==> src/rtl/dmem_arbiter_pkg.sv <==
// Shared definitions for the data-memory arbiter: owner-state encoding and default widths.
package dmem_arbiter_pkg;

    localparam int DATA_W_DEF     = 19;
    localparam int STARVE_MAX_DEF = 4;

    typedef enum logic [1:0] {
        IDLE     = 2'd0,
        CPU      = 2'd1,
        DBG_LOCK = 2'd2
    } owner_t;

    function automatic int cnt_width(input int max_val);
        return $clog2(max_val + 1);
    endfunction

endpackage

==> src/rtl/dmem_arbiter_if.sv <==
// CPU, debug and memory-side signals of the arbiter grouped as one bundle.
interface dmem_arbiter_if #(
    parameter int DATA_W = dmem_arbiter_pkg::DATA_W_DEF
);
    logic              cpu_req;
    logic              cpu_we;
    logic [DATA_W-1:0] cpu_addr;
    logic [DATA_W-1:0] cpu_wdata;
    logic [DATA_W-1:0] cpu_rdata;
    logic              cpu_stall;

    logic              dbg_req;
    logic              dbg_we;
    logic              dbg_lock;
    logic [DATA_W-1:0] dbg_addr;
    logic [DATA_W-1:0] dbg_wdata;
    logic              dbg_gnt;
    logic [DATA_W-1:0] dbg_rdata;
    logic              dbg_rvalid;

    logic              mem_we;
    logic [DATA_W-1:0] mem_addr;
    logic [DATA_W-1:0] mem_wdata;
    logic [DATA_W-1:0] mem_rdata;

    // Requesters and the memory model sit on the master side.
    modport master (
        output cpu_req, cpu_we, cpu_addr, cpu_wdata,
        output dbg_req, dbg_we, dbg_lock, dbg_addr, dbg_wdata,
        output mem_rdata,
        input  cpu_rdata, cpu_stall, dbg_gnt, dbg_rdata, dbg_rvalid,
        input  mem_we, mem_addr, mem_wdata
    );

    modport slave (
        input  cpu_req, cpu_we, cpu_addr, cpu_wdata,
        input  dbg_req, dbg_we, dbg_lock, dbg_addr, dbg_wdata,
        input  mem_rdata,
        output cpu_rdata, cpu_stall, dbg_gnt, dbg_rdata, dbg_rvalid,
        output mem_we, mem_addr, mem_wdata
    );
endinterface

==> src/rtl/dmem_arbiter_starve_counter.sv <==
// Saturating count of consecutive cycles the debug port was denied while requesting.
module starve_counter #(
    parameter int MAX = 4,
    parameter int CW  = $clog2(MAX + 1)
) (
    input  logic          clk,
    input  logic          rst,
    input  logic          inc,
    input  logic          clr,
    output logic          sat,
    output logic [CW-1:0] cnt
);
    always_ff @(posedge clk or negedge rst) begin
        if (!rst) begin
            cnt <= '0;
        end else if (clr) begin
            cnt <= '0;
        end else if (inc && (cnt != CW'(MAX))) begin
            cnt <= cnt + 1'b1;
        end
    end

    assign sat = (cnt == CW'(MAX));
endmodule

==> src/rtl/dmem_arbiter.sv <==
// Single-port data-memory arbiter between the CPU and a debug/loader port,
// with starvation escape for debug and a lockable debug burst mode.
module dmem_arbiter
    import dmem_arbiter_pkg::*;
#(
    parameter int DATA_W     = DATA_W_DEF,
    parameter int STARVE_MAX = STARVE_MAX_DEF
) (
    input  logic                             clk,
    input  logic                             rst,
    dmem_arbiter_if.slave                    bus,
    output owner_t                           owner,
    output logic [$clog2(STARVE_MAX+1)-1:0]  starve_cnt
);
    localparam int CW = $clog2(STARVE_MAX + 1);

    owner_t            owner_q, owner_d;
    logic              cpu_g, dbg_g;
    logic              sat, denied;
    logic [DATA_W-1:0] dbg_rdata_q;
    logic              dbg_rvalid_q;

    // Grant priority: active lock, lone requester, then CPU unless debug is starved.
    always_comb begin
        cpu_g = 1'b0;
        dbg_g = 1'b0;
        if (owner_q == DBG_LOCK && bus.dbg_req) begin
            dbg_g = 1'b1;
        end else if (bus.cpu_req && !bus.dbg_req) begin
            cpu_g = 1'b1;
        end else if (!bus.cpu_req && bus.dbg_req) begin
            dbg_g = 1'b1;
        end else if (bus.cpu_req && bus.dbg_req) begin
            if (sat) dbg_g = 1'b1;
            else     cpu_g = 1'b1;
        end
    end

    always_comb begin
        owner_d = IDLE;
        if (dbg_g && bus.dbg_lock) owner_d = DBG_LOCK;
        else if (cpu_g)            owner_d = CPU;
    end

    always_ff @(posedge clk or negedge rst) begin
        if (!rst) owner_q <= IDLE;
        else      owner_q <= owner_d;
    end

    // A lock raised during a CPU grant only matters once debug actually wins.
    assign denied = bus.dbg_req && !dbg_g;

    starve_counter #(.MAX(STARVE_MAX), .CW(CW)) u_starve (
        .clk (clk),
        .rst (rst),
        .inc (denied),
        .clr (!denied),
        .sat (sat),
        .cnt (starve_cnt)
    );

    // Flat AND-OR mux: at most one grant is ever high.
    assign bus.mem_we    = rst & ((cpu_g & bus.cpu_we) | (dbg_g & bus.dbg_we));
    assign bus.mem_addr  = ({DATA_W{cpu_g}} & bus.cpu_addr)  | ({DATA_W{dbg_g}} & bus.dbg_addr);
    assign bus.mem_wdata = ({DATA_W{cpu_g}} & bus.cpu_wdata) | ({DATA_W{dbg_g}} & bus.dbg_wdata);
    assign bus.cpu_rdata = bus.mem_rdata;
    assign bus.cpu_stall = bus.cpu_req & ~cpu_g;
    assign bus.dbg_gnt   = dbg_g;

    always_ff @(posedge clk or negedge rst) begin
        if (!rst) begin
            dbg_rdata_q  <= '0;
            dbg_rvalid_q <= 1'b0;
        end else begin
            dbg_rvalid_q <= dbg_g & ~bus.dbg_we;
            if (dbg_g && !bus.dbg_we) dbg_rdata_q <= bus.mem_rdata;
        end
    end

    assign bus.dbg_rdata  = dbg_rdata_q;
    assign bus.dbg_rvalid = dbg_rvalid_q;
    assign owner          = owner_q;
endmodule

==> src/flat_wrapper.sv <==
// flat-port wrapper written by rule: the top's interface ports become plain ports
module dmem_arbiter_flat import dmem_arbiter_pkg::*;
#(
    parameter int DATA_W     = DATA_W_DEF,
    parameter int STARVE_MAX = STARVE_MAX_DEF
)
  (clk, rst, owner, starve_cnt, bus_cpu_req, bus_cpu_we, bus_cpu_addr, bus_cpu_wdata, bus_dbg_req, bus_dbg_we, bus_dbg_lock, bus_dbg_addr, bus_dbg_wdata, bus_mem_rdata, bus_cpu_rdata, bus_cpu_stall, bus_dbg_gnt, bus_dbg_rdata, bus_dbg_rvalid, bus_mem_we, bus_mem_addr, bus_mem_wdata);
  dmem_arbiter_if #(.DATA_W(DATA_W)) bus_i ();
  input  logic clk;
  input  logic rst;
  output owner_t owner;
  output logic [$clog2(STARVE_MAX+1)-1:0] starve_cnt;
  input wire logic [$bits(bus_i.cpu_req)-1:0] bus_cpu_req;
  input wire logic [$bits(bus_i.cpu_we)-1:0] bus_cpu_we;
  input wire logic [$bits(bus_i.cpu_addr)-1:0] bus_cpu_addr;
  input wire logic [$bits(bus_i.cpu_wdata)-1:0] bus_cpu_wdata;
  input wire logic [$bits(bus_i.dbg_req)-1:0] bus_dbg_req;
  input wire logic [$bits(bus_i.dbg_we)-1:0] bus_dbg_we;
  input wire logic [$bits(bus_i.dbg_lock)-1:0] bus_dbg_lock;
  input wire logic [$bits(bus_i.dbg_addr)-1:0] bus_dbg_addr;
  input wire logic [$bits(bus_i.dbg_wdata)-1:0] bus_dbg_wdata;
  input wire logic [$bits(bus_i.mem_rdata)-1:0] bus_mem_rdata;
  output wire logic [$bits(bus_i.cpu_rdata)-1:0] bus_cpu_rdata;
  output wire logic [$bits(bus_i.cpu_stall)-1:0] bus_cpu_stall;
  output wire logic [$bits(bus_i.dbg_gnt)-1:0] bus_dbg_gnt;
  output wire logic [$bits(bus_i.dbg_rdata)-1:0] bus_dbg_rdata;
  output wire logic [$bits(bus_i.dbg_rvalid)-1:0] bus_dbg_rvalid;
  output wire logic [$bits(bus_i.mem_we)-1:0] bus_mem_we;
  output wire logic [$bits(bus_i.mem_addr)-1:0] bus_mem_addr;
  output wire logic [$bits(bus_i.mem_wdata)-1:0] bus_mem_wdata;
  assign bus_i.cpu_req = bus_cpu_req;
  assign bus_i.cpu_we = bus_cpu_we;
  assign bus_i.cpu_addr = bus_cpu_addr;
  assign bus_i.cpu_wdata = bus_cpu_wdata;
  assign bus_i.dbg_req = bus_dbg_req;
  assign bus_i.dbg_we = bus_dbg_we;
  assign bus_i.dbg_lock = bus_dbg_lock;
  assign bus_i.dbg_addr = bus_dbg_addr;
  assign bus_i.dbg_wdata = bus_dbg_wdata;
  assign bus_i.mem_rdata = bus_mem_rdata;
  assign bus_cpu_rdata = bus_i.cpu_rdata;
  assign bus_cpu_stall = bus_i.cpu_stall;
  assign bus_dbg_gnt = bus_i.dbg_gnt;
  assign bus_dbg_rdata = bus_i.dbg_rdata;
  assign bus_dbg_rvalid = bus_i.dbg_rvalid;
  assign bus_mem_we = bus_i.mem_we;
  assign bus_mem_addr = bus_i.mem_addr;
  assign bus_mem_wdata = bus_i.mem_wdata;
  dmem_arbiter #(.DATA_W(DATA_W), .STARVE_MAX(STARVE_MAX)) u_core (.clk(clk), .rst(rst), .bus(bus_i), .owner(owner), .starve_cnt(starve_cnt));
endmodule
==> config.mk <==
export PLATFORM = ihp-sg13g2
export DESIGN_NAME = dmem_arbiter_flat
export DESIGN_NICKNAME = d
export VERILOG_FILES = /design/src/rtl/dmem_arbiter_pkg.sv /design/src/rtl/dmem_arbiter_if.sv /design/src/rtl/dmem_arbiter_starve_counter.sv /design/src/rtl/dmem_arbiter.sv /design/src/flat_wrapper.sv
export SDC_FILE = /design/constraint.sdc
export NUM_CORES = 1
export LEC_CHECK = 0
export ABC_AREA = 0
export BUFFER_PORTS_ARGS = -buffer_cell sg13g2_buf_2
export CORE_MARGIN = 20
export CORE_UTILIZATION = 36
export CTS_BUF_LIST = sg13g2_buf_16
export DETAILED_ROUTE_END_ITERATION = 8
export HOLD_SLACK_MARGIN = 0.02
export PLACE_DENSITY_LB_ADDON = 0.05
export RECOVER_POWER = 25
export SLEW_MARGIN = 15
export SYNTH_ARGS = -nofsm -noshare
export SYNTH_HDL_FRONTEND = slang
export SYNTH_HIERARCHICAL = 1
export SYNTH_SLANG_ARGS = --single-unit
==> constraint.sdc <==
create_clock -name clk -period 1.5 [get_ports clk]
set_input_delay 0.3 -clock clk [delete_from_list [all_inputs] [get_ports clk]]
set_output_delay 0.3 -clock clk [all_outputs]
set_load 0.03 [all_outputs]
==> results of run 1 <==
## logic make-up after synthesis
family	after synthesis
xor gates and xnor gates	2
muxes	19
and+or+nand+nor	16
AOI/OAI and AO/OA	42
buffers and inverters	70
DFF	25
## area by class of cell
type / count / area share
clock inverters: 3 / 0.00350
clock buffers: 5 / 0.0487
repair buffers: 209 / 0.426
inverters: 40 / 0.0467
flip-flops and latches: 25 / 0.263
multi-input cells: 79 / 0.212
## critical path: stages (launching register included)
cell,delay [ns]
dfrbpq_2,0.19
nand2b_2,0.12
nor2_2,0.06
nor2b_2,0.05
a21o_2,0.15
buf_4,0.10
buf_8,0.09
a22oi_1,0.10
inv_1,0.05
buf_2,0.11
## sequential cells by signal, summed over array words and instances (netlist names)
register,flops
u_core/bus.dbg_rdata,19
u_core/bus.dbg_rvalid,1
u_core/owner,2
u_core/u_starve/cnt,3
## layer usage
layer	vias up	GRT usage
Metal3	32	0.119
Metal1	959	-
Metal2	821	0.238
Metal4	0	0
Metal5	-	0
## per-stage QoR
step,power (W),TNS [ns],hold slack [ns],util
after floorplan,0.00143,0,0.387,-
after global placement,0.00174,0,0.307,0.640
after detailed placement,0.00174,0,0.309,0.640
after CTS,0.00243,-0.000395,0.309,0.680
after global routing,0.00249,-0.0216,0.310,0.687
final,0.00241,0,0.312,0.687
## Yosys cell counts
master and number:
nor2_1 4, a21oi_1 1, nand2_1 1, nand3_1 1, nor2b_1 5, xor2_1 2, mux2_1 19, buf_2 4
nand3b_1 1, and2_1 1, nand2b_1 3, a22oi_1 39, dfrbpq_1 25, a21o_1 1, buf_1 26, a21oi_2 1
inv_1 40
## report_power, final
| part | internal [W] | switching, W |
|---|---|---|
| Sequential | 0.00103 | 0.0000294 |
| Clock | 0.000491 | 0.000188 |
| Combinational | 0.000289 | 0.000386 |
| Total | 0.00181 | 0.000604 |
## timing repair
item / CTS / global route
gates cloned: 0 / 0
setup endpoints to repair: 39 / 32
setup buffers: 1 / 1
resized for setup: 6 / 15
pin swaps: 1 / 0
## final timing paths
check	slack [ns]	depth (start not counted)	to
max in group asynchronous	0.53	3	u_core/bus.dbg_rdata[8]$_DFFE_PN0P_
worst max-delay path	0.06	9	bus_mem_addr[17]
worst min register to register	0.31	1	u_core/bus.dbg_rdata[5]$_DFFE_PN0P_
worst min-delay path	0.31	1	u_core/bus.dbg_rdata[5]$_DFFE_PN0P_
worst max register to register	0.21	9	u_core/bus.dbg_rdata[0]$_DFFE_PN0P_
min in group asynchronous	0.46	1	u_core/bus.dbg_rdata[18]$_DFFE_PN0P_
==> metrics.txt, run 1 <==
residual DRC count 0; Layout Nets 462; Worst R2R Start u_core/u_starve/cnt[1]$_DFFE_PN0P_; Pleak approximately 170 nW; Final ANT Viol Nets 0; max cap viols 0; Simple-Gate Fraction of Synth Area 0.0529; First DRT Iteration DRCs 56; routed wl Metal3 a little under 4000 um; largest family of logic cells by synthesized area compound AO/OA/AOI/OAI gates; Metal2 wire length 6000 um; endpoints failing setup 0; maximum VDD drop ~3400 uV; Final Cycle Share 0.961; Total GRT Usage 0.0855; share of cells above drive strength 1 0.554; sequential element share of the synthesized area 0.464; DR vias 1812; sequential cell area 1230 um2; Clk pin slew, worst setup/hold paths 0.02 ns; Worst Path Max Fanout 8; CP Capture Type primary output; number of global-route vias before repair 1816; Hold Crit Class flop to flop; kind of critical path flop to primary output; Post-Syn Nets 276; Cells after DPL 351; Hold Startpoint u_core/bus.dbg_rdata[5]$_DFFE_PN0P_; XOR/XNOR Fraction of Synth Area 0.0110; hold_buf cts 0; # Taps 0; area fraction of the dominant cell type after synthesis 0.464; CTS tree done; Worst slew margin 0.911; multi-input logic area a little under 1000 um2; initial antenna violation count 0; CTS H-tree lvls 2; Worst-Margin Slew 0.224 ns; post-synthesis mux area share 0.131; Critical Path RT 1.20 ns; number of fill cells in the layout between 300 and 400; Layout Skew ~0.00067 ns; IO Pins 187; RD Place Congestion 0.662; status finished clean; synthesized area per cell around 15 um2; most frequent cells in the layout 173 x buf_2, 43 x inv_1, 39 x a22oi_1; commonest non-fill, non-tap cell in the layout buf_2; Metal4 wire len 411 um; Compound-Gate Fraction of Synth Area 0.174; average vias per placed instance roughly 5; Sink Count 25; Core ar. 6780 um2; max-slew violation count 0; # port buffers 186; filler-free cell count of the finished design 361; first-pass GRT wire length 14300 um; Final Critical Period 1.44 ns; Die Y 126 um; Syn-to-layout area delta 76.4%; drt first pass iters 4; final worst slack 0.0587 ns; Remaining Overflow, GRT 0; Site Rows 21; Top Layer Used Metal4; largest cells by area after synthesis dfrbpq_1 46%, a22oi_1 16%, mux2_1 13%; max-fanout violation count 0; Seq cells post-synth 25; Synth cell types 17; Worst-Skew Late Latency around 0.13 ns; CTS buffer count 5; Starting Density 0.390; largest net degree at the start of global routing 9; Post-Route WL just over 10000 um; PD cells between 500 and 600 nW/um2; Design Area, Final 4660 um2; fmax approximately 690 MHz; cell count after synthesis 174; Syn Std Cell Area 2640 um2; placed wire-length estimate 9170 um; routed len/inst between 20 and 30 um; final hold viol count 0; area of the die about 16000 um2; WP data arrival 1.14 ns; diode count 0; post-synth top area cell dfrbpq_1; Setup crit start kind flop; CP startpoint u_core/u_starve/cnt[1]$_DFFE_PN0P_; Synth Warn # 5; Clock Tree Buf Depth 2; Die Width 126 um; Area after DPL roughly 4300 um2; pre-CTS setup slack approximately 0.018 ns; Root Driver buf_16
(Power assumes the default switching activity.)
==> inputs of run 2 (changes only) <==
--- a/config.mk
+++ b/config.mk
@@ -5,10 +5,10 @@
 export SDC_FILE = /design/constraint.sdc
 export NUM_CORES = 1
 export LEC_CHECK = 0
-export ABC_AREA = 0
+export ABC_AREA = 1
 export BUFFER_PORTS_ARGS = -buffer_cell sg13g2_buf_2
 export CORE_MARGIN = 20
-export CORE_UTILIZATION = 36
+export CORE_UTILIZATION = 39
 export CTS_BUF_LIST = sg13g2_buf_16
 export DETAILED_ROUTE_END_ITERATION = 8
 export HOLD_SLACK_MARGIN = 0.02
==> run 2 against run 1 <==
Compared with the run above: clock-buffer cell count is the same; total power shrank 2.0%; largest cell class unchanged; worst hold slack lost 0.029 ns; setup slack gained 0.015 ns; first-iteration DRC count grew 16%; area after synthesis grew 18%; largest power group unchanged; via count grew 18%; sequential cell count is the same; wire length grew 5.8%; combinational power shrank 6.5%; sequential share of layout area shrank 1.9 points; die area grew 6.1%.
==> metrics.txt, run 2 <==
status finished clean; Remaining Overflow, GRT 0; Final Cycle Share 0.951; Pleak 188 nW; Layout Nets 558; max-slew violation count 0; post-synth top area cell dfrbpq_1; Worst Path Max Fanout 8; number of global-route vias before repair 2239; average vias per placed instance 4.67; Design Area, Final 5030 um2; hold path depth 2; Synth Warn # 5; Root Driver buf_16; commonest non-fill, non-tap cell in the layout buf_2; number of fill cells in the layout 397; Die Width 129 um; CP Capture Type primary output; area of the die 16800 um2; Syn-to-layout area delta 61.3%; Seq cells post-synth 25; DR vias 2133; First DRT Iteration DRCs 65; first-pass GRT wire length approximately 15000 um; Max stage delay on crit path about 0.2 ns; Worst R2R Start u_core/u_starve/cnt[2]$_DFFE_PN0P_; max-fanout violation count 0; multi-input logic area 1320 um2; # Taps 0; Site Rows 22; diode count 0; Starting Density 0.420; synth cell count leaders 84 x nand2_1, 49 x inv_1, 38 x o21ai_1, 25 x dfrbpq_1; Core ar. 7420 um2; flop-to-flop setup slack approximately 0.22 ns; sequential element share of the synthesized area 0.392; Critical R2R Capture u_core/bus.dbg_rdata[10]$_DFFE_PN0P_; hold_buf cts 0; Worst-Margin Slew roughly 0.22 ns; placed wire-length estimate 9760 um; Hold EP u_core/bus.dbg_rdata[15]$_DFFE_PN0P_; Sink Count 25; sequential cell area between 1000 and 1500 um2; synthesized area per cell between 10 and 15 um2; Worst slew margin 0.912; endpoints failing setup 0; CTS H-tree lvls 2; Hold Crit Class flop to flop; largest net degree at the start of global routing 9; Area after DPL 4720 um2; Setup crit start kind flop; maximum VDD drop between 3000 and 4000 uV; most frequent CP cell buf_2; Final Critical Period 1.43 ns; Worst R2R Path Depth 11; # port buffers 186; CTS tree done; Synth cell types 16; Largest register FFs 19; cell count after synthesis about 270; Syn Std Cell Area 3120 um2; initial antenna violation count 0; chain of cells forming the critical path inv_2 -> nor3_2 -> a21oi_1 -> nand2_2 -> buf_2 -> buf_2 -> o21ai_1 -> buf_2; largest cells by area after synthesis dfrbpq_1 39%, nand2_1 20%, o21ai_1 11%; Clock Tree Buf Depth 2; CTS buffer count 5; residual DRC count 0; area fraction of the dominant cell type after synthesis 0.392; drt first pass iters 4; Post-Syn Nets 369; Critical Path RT 1.20 ns; Die Y 129 um; RD Place Congestion around 0.65; Total GRT Usage 0.0868; overall power 0.00236 W; PD cells 469 nW/um2; Post-Route WL 11000 um; kind of critical path flop to primary output; unrepaired setup endpoints after global routing yes; final hold viol count 0; IO Pins 187; Worst-Skew Late Latency 0.13 ns; Final ANT Viol Nets 0; routed len/inst 24.0 um; Hold Startpoint u_core/bus.dbg_rdata[15]$_DFFE_PN0P_; fmax 701 MHz; share of cells above drive strength 1 0.451; Slowest cell on crit path dfrbpq_2; Main synth FF type dfrbpq_1; most common cell in the netlist nand2_1; WP data arrival roughly 1.1 ns; Layout Skew 0.00129 ns; max cap viols 0; Clk pin slew, worst setup/hold paths 0.02 ns; most frequent cells in the layout 179 x buf_2, 81 x nand2_1, 51 x inv_1
==> run 2: cell types whose count changed after synthesis, moves of 7 or more <==
cell | previous run | this run
nand3_1 | 1 | 22
o21ai_1 | 0 | 38
inv_1 | 40 | 49
nand2_1 | 1 | 84
a22oi_1 | 39 | 0
mux2_1 | 19 | 0
buf_4 | 0 | 7
==> run 2: metal layers <==
layer | part of all wire | routed length, um | up-vias | GRT usage
Metal5 | 0 | 0 | - | 0
Metal4 | 0.0090 | 99 | 0 | 0
Metal2 | 0.48 | 5240 | 919 | 0.191
Metal3 | 0.51 | 5630 | 21 | 0.159
Metal1 | - | - | 1193 | -
==> run 2: power breakdown <==
group          total [W]  internal (W)  switching (W)
Combinational   0.000631      0.000241       0.000390
Clock           0.000682      0.000491       0.000191
Sequential       0.00105       0.00102      0.0000288
Total            0.00236       0.00175       0.000610
==> run 2: worst max-delay path by stage <==
stage,from,endpoint,slack (ns),cells after the start
2_1_floorplan,u_core/u_starve/cnt[2]$_DFFE_PN0P_,bus_mem_wdata[10],0.14,10
3_3_place_gp,bus_dbg_req,bus_mem_wdata[11],0.09,8
3_5_place_dp,bus_dbg_req,bus_mem_addr[1],0.04,8
4_1_cts,u_core/u_starve/cnt[2]$_DFFE_PN0P_,bus_mem_addr[1],0.001,11
5_1_grt,u_core/u_starve/cnt[2]$_DFFE_PN0P_,bus_mem_wdata[11],-0.02,11
6_report,u_core/u_starve/cnt[2]$_DFFE_PN0P_,bus_mem_addr[3],0.07,8
==> run 2: critical path: cells and delay by family (launching register included) <==
kind	cells	cell delay, ns
buffers and inverters	4	0.39
AO/OA/AOI/OAI	2	0.22
flip-flops	1	0.20
AND/OR/NAND/NOR	2	0.18
==> run 2: layout make-up <==
type	count	share of cell area
clock buffer	5	0.0450
clock inverter	3	0.00324
inverter	49	0.0533
multi-input combinational	159	0.262
sequential	25	0.244
timing repair buffer	216	0.392
==> run 2: through the flow <==
stage                util  TNS, ns  instances  hold WS, ns  worst slack, ns
floorplan               -        0        267        0.356            0.140
global placement    0.636        0        446        0.274           0.0913
detailed placement  0.636        0        446        0.277           0.0442
CTS                 0.674        0        455        0.284          0.00115
global route        0.678  -0.0923        457        0.294          -0.0157
finish              0.678        0        457        0.282           0.0739
==> run 2: repair_timing <==
| action | 4_1_cts | 5_1_grt |
|---|---|---|
| setup buffers | 1 | 2 |
| setup endpoints to repair | 29 | 41 |
| cloned | 0 | 0 |
| resized for setup | 9 | 9 |
| pin swaps | 1 | 1 |
==> run 2: cells by family (layout without fill, tap and decap cells) <==
| kind of cell | count (synthesis) | after routing | share of synthesized area |
|---|---|---|---|
| flops | 25 | 25 | 0.392 |
| buf+inv | 83 | 273 | 0.188 |
| compound gates | 41 | 41 | 0.119 |
| simple gates | 118 | 118 | 0.300 |
==> inputs of run 3 (changes only) <==
--- a/config.mk
+++ b/config.mk
@@ -7,8 +7,9 @@
 export LEC_CHECK = 0
 export ABC_AREA = 1
 export BUFFER_PORTS_ARGS = -buffer_cell sg13g2_buf_2
+export CORE_ASPECT_RATIO = 1.25
 export CORE_MARGIN = 20
-export CORE_UTILIZATION = 39
+export CORE_UTILIZATION = 40
 export CTS_BUF_LIST = sg13g2_buf_16
 export DETAILED_ROUTE_END_ITERATION = 8
 export HOLD_SLACK_MARGIN = 0.02
@@ -17,5 +18,4 @@
 export SLEW_MARGIN = 15
 export SYNTH_ARGS = -nofsm -noshare
 export SYNTH_HDL_FRONTEND = slang
-export SYNTH_HIERARCHICAL = 1
 export SYNTH_SLANG_ARGS = --single-unit
==> run 3 against run 2 <==
Compared with the run above: non-clock buffer count up 5; sequential power about the same; total power up 0.80%; via count down 4.4%; sequential cell count unchanged; critical path depth unchanged; first-iteration DRC count up 45%; global-route usage down 0.24 points; wire length down 2.3%; combinational power up 2%; synthesized cell count down 3.4%; largest cell class unchanged; highest routed layer unchanged.
==> metrics.txt, run 3 <==
commonest non-fill, non-tap cell in the layout buf_2; P_int roughly 0.0018 W; sequential cell area 1220 um2; diode count 0; Comb power frac 0.269; DR vias 2040; First DRT Iteration DRCs 94; CP startpoint bus_dbg_req; Worst-Margin Slew 0.226 ns; maximum VDD drop approximately 4800 uV; kind of critical path input port to primary output; Pleak ~190 nW; final hold viol count 0; CP Capture Type primary output; final worst slack 0.0937 ns; Largest register FFs 19; number of fill cells in the layout 439; pre-CTS setup slack ~0.0018 ns; sequential element share of the synthesized area 0.381; Main synth FF type dfrbpq_1; synth cell count leaders 47 x inv_1, 43 x nand2_1, 39 x nand2_2, 38 x o21ai_1, 25 x dfrbpq_1; largest net degree at the start of global routing 9; Hold Startpoint u_core.bus.dbg_rdata[4]$_DFFE_PN0P_; Post-Route WL 10700 um; PD cells 470 nW/um2; Core ar. 7530 um2; Layout Skew 0.00205 ns; Sink Count 25; Remaining Overflow, GRT 0; Synth cell types 17; placed wire-length estimate about 9600 um; Starting Density 0.427; setup TNS 0 ns; Final ANT Viol Nets 0; first-pass GRT wire length 15300 um; endpoints failing setup 0; Clk pin slew, worst setup/hold paths 0.02 ns; Clock Tree Buf Depth 2; Final Critical Period ~1.4 ns; cell count after synthesis 258; Worst Path Max Fanout 5; Worst-Skew Late Latency between 0.1 and 0.15 ns; average vias per placed instance 4.51; WP data arrival approximately 1.1 ns; most frequent cells in the layout 161 x buf_2, 53 x buf_1, 50 x inv_1; Hold Crit Class flop to flop; Setup crit start kind input port; Layout Nets 553; Syn Std Cell Area 3210 um2; worst hold margin around 0.28 ns; synthesized area per cell 12.5 um2; post-synth top area cell dfrbpq_1; Final Cycle Share 0.938; Worst R2R Start u_core.u_starve.cnt[0]$_DFF_PN0_; hold_buf cts 0; most common cell in the netlist inv_1; register share of total power 0.444; # port buffers 186; fmax 711 MHz; Synth Warn # 1; CTS buffer count 5; RD Place Congestion between 0.6 and 0.7; clock network fraction of total power 0.287; Switch Pwr around 0.00062 W; Area after DPL 4820 um2; Seq cells post-synth 25; unrepaired setup endpoints after global routing no; max-fanout violation count 0; max cap viols 0; # Taps 0; CTS tree done; sw frac 0.262; Die Width roughly 120 um; Die Y roughly 140 um; largest cells by area after synthesis dfrbpq_1 38%, nand2_2 13%, o21ai_1 11%; routed len/inst 23.7 um; IO Pins around 190; drt first pass iters 4; Critical Path RT 1.20 ns; Site Rows 25; status finished clean; number of global-route vias before repair 2117; area fraction of the dominant cell type after synthesis 0.381; fin util 0.673; area of the die 16800 um2; residual DRC count 0; Worst slew margin 0.910; Design Area, Final 5070 um2; share of cells above drive strength 1 0.473; Total GRT Usage 0.0844; Post-Syn Nets 360; max-slew violation count 0; multi-input logic area 1380 um2; Root Driver buf_16; initial antenna violation count 0; Syn-to-layout area delta 57.7%; CTS H-tree lvls 2
[run 3: power groups by stage]
stage	clock network, W	registers, W	logic [W]
3_3_place_gp	0	0.00106	0.000654
5_1_grt	0.000711	0.00106	0.000691
4_1_cts	0.000693	0.00106	0.000663
6_report	0.000683	0.00106	0.000641
2_1_floorplan	0	0.00115	0.000292
3_5_place_dp	0	0.00106	0.000662
[run 3: routing by layer]
| layer | track usage | part of all wire | up-vias | wire length (um) |
|---|---|---|---|---|
| Metal5 | 0 | 0 | - | 0 |
| Metal3 | 0.139 | 0.45 | 8 | 4830 |
| Metal1 | - | - | 1178 | - |
| Metal4 | 0 | 0.0061 | 0 | 65 |
| Metal2 | 0.206 | 0.54 | 854 | 5820 |
[run 3: final cells by class]
cell class,count,area share
Clock buffer,5,0.0448
Clock inverter,3,0.00322
Inverter,47,0.0505
Multi-Input combinational cell,151,0.272
Sequential cell,25,0.242
Timing Repair Buffer,221,0.388
[run 3: path summary, 6_finish.rpt]
path / to / slack [ns] / depth (start not counted)
setup / recovery: bus_mem_addr[10] / 0.09 / 8
hold / removal: u_core.bus.dbg_rdata[4]$_DFFE_PN0P_ / 0.28 / 2
max in group asynchronous: u_core.bus.dbg_rdata[10]$_DFFE_PN0P_ / 0.60 / 3
min in group asynchronous: u_core.u_starve.cnt[1]$_DFF_PN0_ / 0.38 / 1
setup reg to reg: u_core.bus.dbg_rdata[18]$_DFFE_PN0P_ / 0.26 / 8
hold reg to reg: u_core.bus.dbg_rdata[4]$_DFFE_PN0P_ / 0.28 / 2
[run 3: critical path, cell delays in order]
cell     delay, ns
buf_2         0.07
nand3_1       0.05
buf_1         0.08
nand3_1       0.12
buf_1         0.11
buf_1         0.12
o21ai_1       0.11
buf_2         0.14
[run 3: kinds of logic (layout without fill, tap and decap cells)]
family | Yosys count | in the layout | synth area share
compound gates | 40 | 40 | 0.113
buf+inv | 82 | 276 | 0.191
simple gates | 110 | 110 | 0.310
flops | 25 | 25 | 0.381
xor+xnor | 1 | 1 | 0.00452
[run 3: metrics by stage]
stage | cells | total power (W)
after detailed placement | 440 | 0.00173
after CTS | 448 | 0.00241
after global routing | 452 | 0.00247
final | 452 | 0.00238
after floorplan | 258 | 0.00144
after global placement | 440 | 0.00172
[run 3: what timing repair did]
action	CTS	global route
resized for setup	0	7
setup buffers	0	4
setup endpoints to repair	0	30
hold endpoints to repair	0	0
